`src/rtl/fila_escrita_registradores_if.sv`:
```
// Writeback queue bus: push handshake, register-file write port, bypass lookups and occupancy.
// slave = queue side, master = producer / register-file / decode side.
interface fila_escrita_registradores_if #(
  parameter int unsigned DEPTH = 4
);
  localparam int unsigned CW = $clog2(DEPTH) + 1;

  logic          InValid;
  logic          InReady;
  logic [4:0]    InReg;
  logic [31:0]   InDado;
  logic          Hold;
  logic          WriteReg;
  logic [4:0]    EscreveReg;
  logic [31:0]   EscreveDado;
  logic [4:0]    LeReg1;
  logic [4:0]    LeReg2;
  logic          Hit1;
  logic          Hit2;
  logic [31:0]   Fwd1;
  logic [31:0]   Fwd2;
  logic [CW-1:0] Count;

  modport slave (
    input  InValid, InReg, InDado, Hold, LeReg1, LeReg2,
    output InReady, WriteReg, EscreveReg, EscreveDado, Hit1, Hit2, Fwd1, Fwd2, Count
  );

  modport master (
    output InValid, InReg, InDado, Hold, LeReg1, LeReg2,
    input  InReady, WriteReg, EscreveReg, EscreveDado, Hit1, Hit2, Fwd1, Fwd2, Count
  );
endinterface

```
`src/rtl/fila_escrita_registradores.sv`:
```
// Writeback queue draining one entry per cycle into the register file, with two bypass ports.
// Optional macro WB_COALESCE_EN: a push matching the youngest entry's register overwrites it.
module fila_escrita_registradores #(
  parameter int unsigned DEPTH = 4
) (
  input logic                         Clock,
  input logic                         Reset,
  fila_escrita_registradores_if.slave bus
);
  localparam int unsigned PW = $clog2(DEPTH);
  localparam int unsigned CW = PW + 1;

  logic [4:0]    r_reg  [DEPTH];
  logic [31:0]   r_dado [DEPTH];
  logic [PW-1:0] r_head;
  logic [PW-1:0] r_tail;
  logic [CW-1:0] r_count;

  logic w_empty;
  logic w_full;
  logic w_pop;
  logic w_push;
  logic w_coal;
  logic w_alloc;

  assign w_empty = (r_count == '0);
  assign w_full  = (r_count == CW'(DEPTH));
  // A reset cycle must never strobe the register file.
  assign w_pop   = !w_empty && !bus.Hold && !Reset;
  // Writes to r0 complete the handshake but are dropped.
  assign w_push  = bus.InValid && !w_full && (bus.InReg != 5'd0);

`ifdef WB_COALESCE_EN
  logic [PW-1:0] w_young;
  assign w_young = r_tail - PW'(1);
  // A lone head leaving this cycle cannot absorb the push; it enqueues behind it instead.
  assign w_coal  = w_push && !w_empty && (r_reg[w_young] == bus.InReg)
                   && !(w_pop && (r_count == CW'(1)));
`else
  assign w_coal  = 1'b0;
`endif

  assign w_alloc = w_push && !w_coal;

  always_ff @(posedge Clock) begin
    if (Reset) begin
      r_head  <= '0;
      r_tail  <= '0;
      r_count <= '0;
    end else begin
      if (w_alloc) begin
        r_tail <= r_tail + PW'(1);
      end
      if (w_pop) begin
        r_head <= r_head + PW'(1);
      end
      r_count <= r_count + CW'(w_alloc) - CW'(w_pop);
    end
  end

  // Payload storage needs no reset: validity comes from head/count alone.
  always_ff @(posedge Clock) begin
    if (!Reset) begin
      if (w_alloc) begin
        r_reg[r_tail]  <= bus.InReg;
        r_dado[r_tail] <= bus.InDado;
      end
`ifdef WB_COALESCE_EN
      if (w_coal) begin
        r_dado[w_young] <= bus.InDado;
      end
`endif
    end
  end

  logic          w_hit1;
  logic          w_hit2;
  logic [31:0]   w_fwd1;
  logic [31:0]   w_fwd2;
  logic [PW-1:0] w_idx;

  // Scan oldest to youngest so the last match (youngest) wins.
  always_comb begin
    w_hit1 = 1'b0;
    w_hit2 = 1'b0;
    w_fwd1 = '0;
    w_fwd2 = '0;
    w_idx  = '0;
    for (int k = 0; k < DEPTH; k++) begin
      w_idx = r_head + PW'(k);
      if (CW'(k) < r_count) begin
        if ((bus.LeReg1 != 5'd0) && (r_reg[w_idx] == bus.LeReg1)) begin
          w_hit1 = 1'b1;
          w_fwd1 = r_dado[w_idx];
        end
        if ((bus.LeReg2 != 5'd0) && (r_reg[w_idx] == bus.LeReg2)) begin
          w_hit2 = 1'b1;
          w_fwd2 = r_dado[w_idx];
        end
      end
    end
  end

  assign bus.InReady     = !w_full;
  assign bus.WriteReg    = w_pop;
  assign bus.EscreveReg  = w_empty ? 5'd0  : r_reg[r_head];
  assign bus.EscreveDado = w_empty ? 32'd0 : r_dado[r_head];
  assign bus.Hit1        = w_hit1;
  assign bus.Hit2        = w_hit2;
  assign bus.Fwd1        = w_fwd1;
  assign bus.Fwd2        = w_fwd2;
  assign bus.Count       = r_count;
endmodule

```
`src/flat_wrapper.sv`:
```
// flat-port wrapper written by rule: the top's interface ports become plain ports
module fila_escrita_registradores_flat 
#(
  parameter int unsigned DEPTH = 4
)
  (Clock, Reset, bus_InValid, bus_InReg, bus_InDado, bus_Hold, bus_LeReg1, bus_LeReg2, bus_InReady, bus_WriteReg, bus_EscreveReg, bus_EscreveDado, bus_Hit1, bus_Hit2, bus_Fwd1, bus_Fwd2, bus_Count);
  fila_escrita_registradores_if #(.DEPTH(DEPTH)) bus_i ();
  input logic Clock;
  input logic Reset;
  input wire logic [$bits(bus_i.InValid)-1:0] bus_InValid;
  input wire logic [$bits(bus_i.InReg)-1:0] bus_InReg;
  input wire logic [$bits(bus_i.InDado)-1:0] bus_InDado;
  input wire logic [$bits(bus_i.Hold)-1:0] bus_Hold;
  input wire logic [$bits(bus_i.LeReg1)-1:0] bus_LeReg1;
  input wire logic [$bits(bus_i.LeReg2)-1:0] bus_LeReg2;
  output wire logic [$bits(bus_i.InReady)-1:0] bus_InReady;
  output wire logic [$bits(bus_i.WriteReg)-1:0] bus_WriteReg;
  output wire logic [$bits(bus_i.EscreveReg)-1:0] bus_EscreveReg;
  output wire logic [$bits(bus_i.EscreveDado)-1:0] bus_EscreveDado;
  output wire logic [$bits(bus_i.Hit1)-1:0] bus_Hit1;
  output wire logic [$bits(bus_i.Hit2)-1:0] bus_Hit2;
  output wire logic [$bits(bus_i.Fwd1)-1:0] bus_Fwd1;
  output wire logic [$bits(bus_i.Fwd2)-1:0] bus_Fwd2;
  output wire logic [$bits(bus_i.Count)-1:0] bus_Count;
  assign bus_i.InValid = bus_InValid;
  assign bus_i.InReg = bus_InReg;
  assign bus_i.InDado = bus_InDado;
  assign bus_i.Hold = bus_Hold;
  assign bus_i.LeReg1 = bus_LeReg1;
  assign bus_i.LeReg2 = bus_LeReg2;
  assign bus_InReady = bus_i.InReady;
  assign bus_WriteReg = bus_i.WriteReg;
  assign bus_EscreveReg = bus_i.EscreveReg;
  assign bus_EscreveDado = bus_i.EscreveDado;
  assign bus_Hit1 = bus_i.Hit1;
  assign bus_Hit2 = bus_i.Hit2;
  assign bus_Fwd1 = bus_i.Fwd1;
  assign bus_Fwd2 = bus_i.Fwd2;
  assign bus_Count = bus_i.Count;
  fila_escrita_registradores #(.DEPTH(DEPTH)) u_core (.Clock(Clock), .Reset(Reset), .bus(bus_i));
endmodule
```
`config.mk`:
```
export PLATFORM = asap7
export DESIGN_NAME = fila_escrita_registradores_flat
export DESIGN_NICKNAME = d
export VERILOG_FILES = /design/src/rtl/fila_escrita_registradores_if.sv /design/src/rtl/fila_escrita_registradores.sv /design/src/flat_wrapper.sv
export SDC_FILE = /design/constraint.sdc
export NUM_CORES = 1
export LEC_CHECK = 0
export ABC_AREA = 1
export ABC_CLOCK_PERIOD_IN_PS = 940
export BUFFER_PORTS_ARGS = -buffer_cell BUFx2_ASAP7_75t_R
export CAP_MARGIN = 5
export CORE_MARGIN = 2
export CORE_UTILIZATION = 30
export CORNER = TC
export CTS_CLUSTER_SIZE = 30
export DETAILED_ROUTE_END_ITERATION = 10
export MAX_ROUTING_LAYER = M5
export SKIP_CTS_REPAIR_TIMING = 1
export SKIP_LAST_GASP = 1
export SLEW_MARGIN = 40
export SYNTH_ARGS = -nofsm -noshare
export SYNTH_HDL_FRONTEND = slang
export SYNTH_SLANG_ARGS = --single-unit
```
`constraint.sdc`:
```
# times in ps, capacitances in fF
create_clock -name Clock -period 940 [get_ports Clock]
set_input_delay 47 -clock Clock [delete_from_list [all_inputs] [get_ports Clock]]
set_output_delay 47 -clock Clock [all_outputs]
set_load 0.5 [all_outputs]
```
# == Word-level counts from Yosys, hierarchy flattened ==
# Memory sizes are Yosys's and may differ from the RTL's. A register that Yosys moved wholly into a read port is not among the register bits.
# Index checks and enable logic that the tools add are counted.
# Widths: inputs -> output; s select.
# totals
register_bits,7
mem_bits_rw,148
in_bits,51
elab_cells,85
memories,2
# memory_table
memory,words,word_bits,read_ports,rd_ports_with_merged_regs,write_ports,line,text
u_core.r_dado,4,32,4,1,1,fila_escrita_registradores.sv:14,logic [31:0] r_dado [DEPTH];
u_core.r_reg,4,5,4,1,1,fila_escrita_registradores.sv:13,logic [4:0] r_reg [DEPTH];
# op_classes
addsub,6
order_cmp,4
eq_ne,9
muxes,41
n_reduce_logical,20
# ops
operator,count
$mux 32,17
$eq 5x5->1,8
$mux 1,19
$reduce_bool 5->1,3
$logic_and 1x1->1,12
$mux 2,4
$lt 1x3->1 const A,2
$lt 2x3->1 const A,2
$mux 5,1
$add 2x1->2 const B,2
$add 2x2->2 const B,2
$logic_not 1->1,4
$add 3x1->3,1
$eq 3x3->1 const B,1
$logic_not 3->1,1
$sub 3x1->3,1

# == Longest topological paths before layout ==
# logic_depth
word_depth,10
mapped_depth,14

# == Worst setup path after synthesis ==
# OpenSTA, ideal clock, no wires.
# synth_path
kind,register to output
startpoint,reg u_core.r_head[0]
endpoint,out bus_Fwd2[10]
t_arrival_ps,355.0
required_time_ps,893.0
path_slack_ps,538.0
stages_incl_launch_ff,13
path_buffers,3
path_cell_list,DFFHQNx1 > BUFx6f > XNOR2x2 > BUFx6f > OAI21x1 > NAND2x1 > AO21x1 > NOR2x1 > NAND2x2 > BUFx3 > OAI21x1 > OAI21x1 > NAND2x1
# synth_via
elab_chain_len,10
word_cells_on_any_way,17
cone_classes,add/sub (3); eq/ne (3); mux (6); reduce/logical (3); memory (2)
# synth_rtl
item,line,text
start: declaration,fila_escrita_registradores.sv:15,logic [PW-1:0] r_head;
start signal: assignment,fila_escrita_registradores.sv:55,r_head <= r_head + PW'(1);
$add 2x1->2,fila_escrita_registradores.sv:90,w_idx = r_head + PW'(k);
$mem_v2 4x5,-,
$eq 5x5->1,fila_escrita_registradores.sv:96,if ((bus.LeReg2 != 5'd0) && (r_reg[w_idx] == bus.LeReg2)) begin
$logic_and 1x1->1,fila_escrita_registradores.sv:96,
$mux 32,fila_escrita_registradores.sv:96,
$mux 32,fila_escrita_registradores.sv:91,if (CW'(k) < r_count) begin
$mux 32,fila_escrita_registradores.sv:96,
$mux 32,fila_escrita_registradores.sv:91,
$mux 32,fila_escrita_registradores.sv:96,
$mux 32 *,fila_escrita_registradores.sv:91,
end: declaration,flat_wrapper.sv:23,output wire logic [$bits(bus_i.Fwd2)-1:0] bus_Fwd2;
# Every way passes the cells marked *; elsewhere a longest branch is shown, timed or not.

# == Worst setup path after layout ==
# layout_path
startpoint,reg u_core.r_head[0]
endpoint,out bus_Fwd2[30]
# Same word-level chain as after synthesis.

==> results.cfg <==
[yosys]
ys_seq_area_share_pct = 19.7
synthCells = 2121
synth_top_cells_by_area = DFFHQNx1, AO21x1, OAI21x1
synthTopCellsByCount = AO21x1, NOR2x1, OAI21x1, NAND2x1, AND2x2
async_flop_share_pct = 0
avgSynthCellArea_sq_um = 0.109
synth_area_sq_um = 232
synth_nets = 2173
synth_cell_types = 31
yosysMostFrequentCell = AO21x1
synth_top_area_share_pct = 19.7
ys_warn_count = 1
yosys.area.top_type = DFFHQNx1
postSynthRegisterBits = 157
synth_flop_cell = DFFHQNx1

[floorplanning]
dieHeight_um = 31.8
core_area_sq_um = 763
die_area_sq_um = 1010
die_x_um = 31.8
rows = 102
start_util_pct = 30.4
io_pins = 159

[timing]
finalHoldViolCount = 0
finalCriticalPeriod_ps = 794
rsz0062_at_grt = no
fmax_mhz = 1260
clock_skew_ps = 12.6
fin_ws_ps = 146
period_share_pct = 84.5
setup_tns_ps = 0
worst_pin_slew_ps = 190
setup_viol = 0
drv_slew = 0
slew_headroom_pct = 40.6

[worst_setup_path]
cpPeakStageDelay_ps = 104
worstPathCellList = BUFx10 > BUFx24 > NAND2x1 > OAI21x1 > NOR2x1 > NOR2x1 > XOR2x2 > NAND3x1 > NOR2x1 > BUFx6f > AOI21x1 > OAI21x1 > NAND2x1 > BUFx2
cp_top_family = simple AND/OR/NAND/NOR gates
cp_num_buf_inv = 4
worstPathRequired_ps = 893
crit_top_cell = NOR2x1
cp.arrival_ps = 747
path_max_fanout = 72
crit_slowest_cell = DFFHQNx3
end_kind = output pin
startpoint_type = register
critPathKind = reg2out

[clock_tree]
clk_latency_ps = 90
cts_buffers = 17
clk_path_buf_depth = 2
cts_tree = built
htree_levels = 4
clk_pin_slew_ps = 14
cts-root-buf = BUFx8
cts_sinks = 157

[finish]
diodes = 0
drive_above_1_share_pct = 23.2
final_area_sq_um = 259
area_growth_pct = 11.9
largest_register_ffs = 128
fillerInstances = 3666
layout.nets = 2276

[routing]
highest_layer = M5
wl_m4_um = 798
ant_nets = 0
dr_total_vias = 19200
drc = 0
dr.pass1.iters = 4
drt-total-wl_mm = 7.10
via_per_inst = 7.70
m2Wirelength_mm = 2.79
drt_iter0_markers = 321
wire_per_inst_um = 2.85
wl_m3_mm = 3.34

[place]
placed_cell_area_sq_um = 242
gp_congestion = 0.648
dpl.hpwl_mm = 5.00
io_buffers = 158
dp_slack_ps = 296

[global_route]
grt_pass1_vias = 17200
grt_pass1_wl_mm = 10.4
grtUsageTotal_pct = 10.9
grt_overflow = 0
grt_max_degree = 143

[power]
clock_power_share_pct = 12.2
total_power_mw = 2.31
p_comb_share_pct = 65.0
internal_power_mw = 1.22
netSwitchingPower_mw = 1.09
seqPwrFrac_pct = 22.8
powerDensity_nw_per_um2 = 8910
p_sw_share_pct = 47.1
ir_worst_vdd_v = 0.00277
leakage_nw = 235

[worst_hold_path]
hold_class = in2reg

[outcome]
status = completed

[job]
maxCapViolCount = 0
==> worst paths after layout <==
path         slack, ps  cells past startpoint           startpoint              endpoint
max reg2reg        505                     10  u_core.bus.Count[1]  u_core.r_dado[1][15]
max                146                     14     u_core.r_head[0]          bus_Fwd2[30]
min                  3                      3        bus_InDado[4]   u_core.r_dado[2][4]
min reg2reg         77                      2  u_core.r_dado[3][3]   u_core.r_dado[3][3]
==> metal layers <==
metal,vias up,GRT usage (%)
M7,-,-
M6,0,-
M5,0,2.26
M4,113,3.46
M3,1196,16.0
M2,10600,19.1
M1,7290,-
==> cells in the final DEF, fill, tap and decap left out, types with 5 or more instances in the layout <==
cell type	instances
AO21x1	443
NOR2x1	277
OAI21x1	259
BUFx2	202
NAND2x1	189
AND2x2	175
DFFHQNx1	153
INVx1	139
AOI21x1	131
AOI211x1	64
NOR3x1	36
BUFx3	32
BUFx16f	24
XOR2x2	14
AND3x1	10
OA21x2	9
NAND3x1	9
BUFx4f	7
BUFx10	7
BUFx24	6
BUFx12	6
OR2x2	5
BUFx6f	5
==> cell families after synthesis <==
family | Yosys count | synth area share (%)
AO/OA/AOI/OAI | 909 | 41.7
XOR/XNOR | 15 | 1.04
adder cells (fa/ha/maj) | 1 | 0.0881
buffers and inverters | 328 | 8.98
flip-flops | 157 | 19.7
AND/OR/NAND/NOR | 711 | 28.4
==> power groups by stage <==
stage	sequential (mW)	clock, mW	combinational (mW)
after floorplan	0.496	0	1.27
after global placement	0.528	0	1.45
after detailed placement	0.531	0	1.47
after CTS	0.526	0.284	1.48
after global routing	0.536	0.292	1.57
final	0.526	0.283	1.50
==> final cells by class <==
class / instances / area (sq um) / share of cell area, %
Timing Repair Buffer: 267 / 25.3 / 9.76
Multi-Input combinational cell: 1636 / 165 / 63.7
Sequential cell: 157 / 45.9 / 17.7
Clock buffer: 27 / 8.12 / 3.13
Tap cell: 256 / 7.46 / 2.88
Clock inverter: 5 / 0.933 / 0.360
Inverter: 145 / 6.49 / 2.50
==> worst reg2reg max path: cells and delay by family, from the launching register on <==
kind / cells / stage delay, ps
compound gates: 1 / 18
buf+inv: 4 / 140
flops: 1 / 71
simple gates: 5 / 186
==> through the flow <==
step	utilization [%]	std cells	hold WS (ps)
floorplan	-	2121	44.4
global placement	31.4	2387	69.9
detailed placement	31.8	2401	70.5
CTS	33.0	2433	-24.7
global route	34.0	2493	-0.235
finish	34.0	2493	3.33
Note: power is estimated with default switching activity, not from simulation.
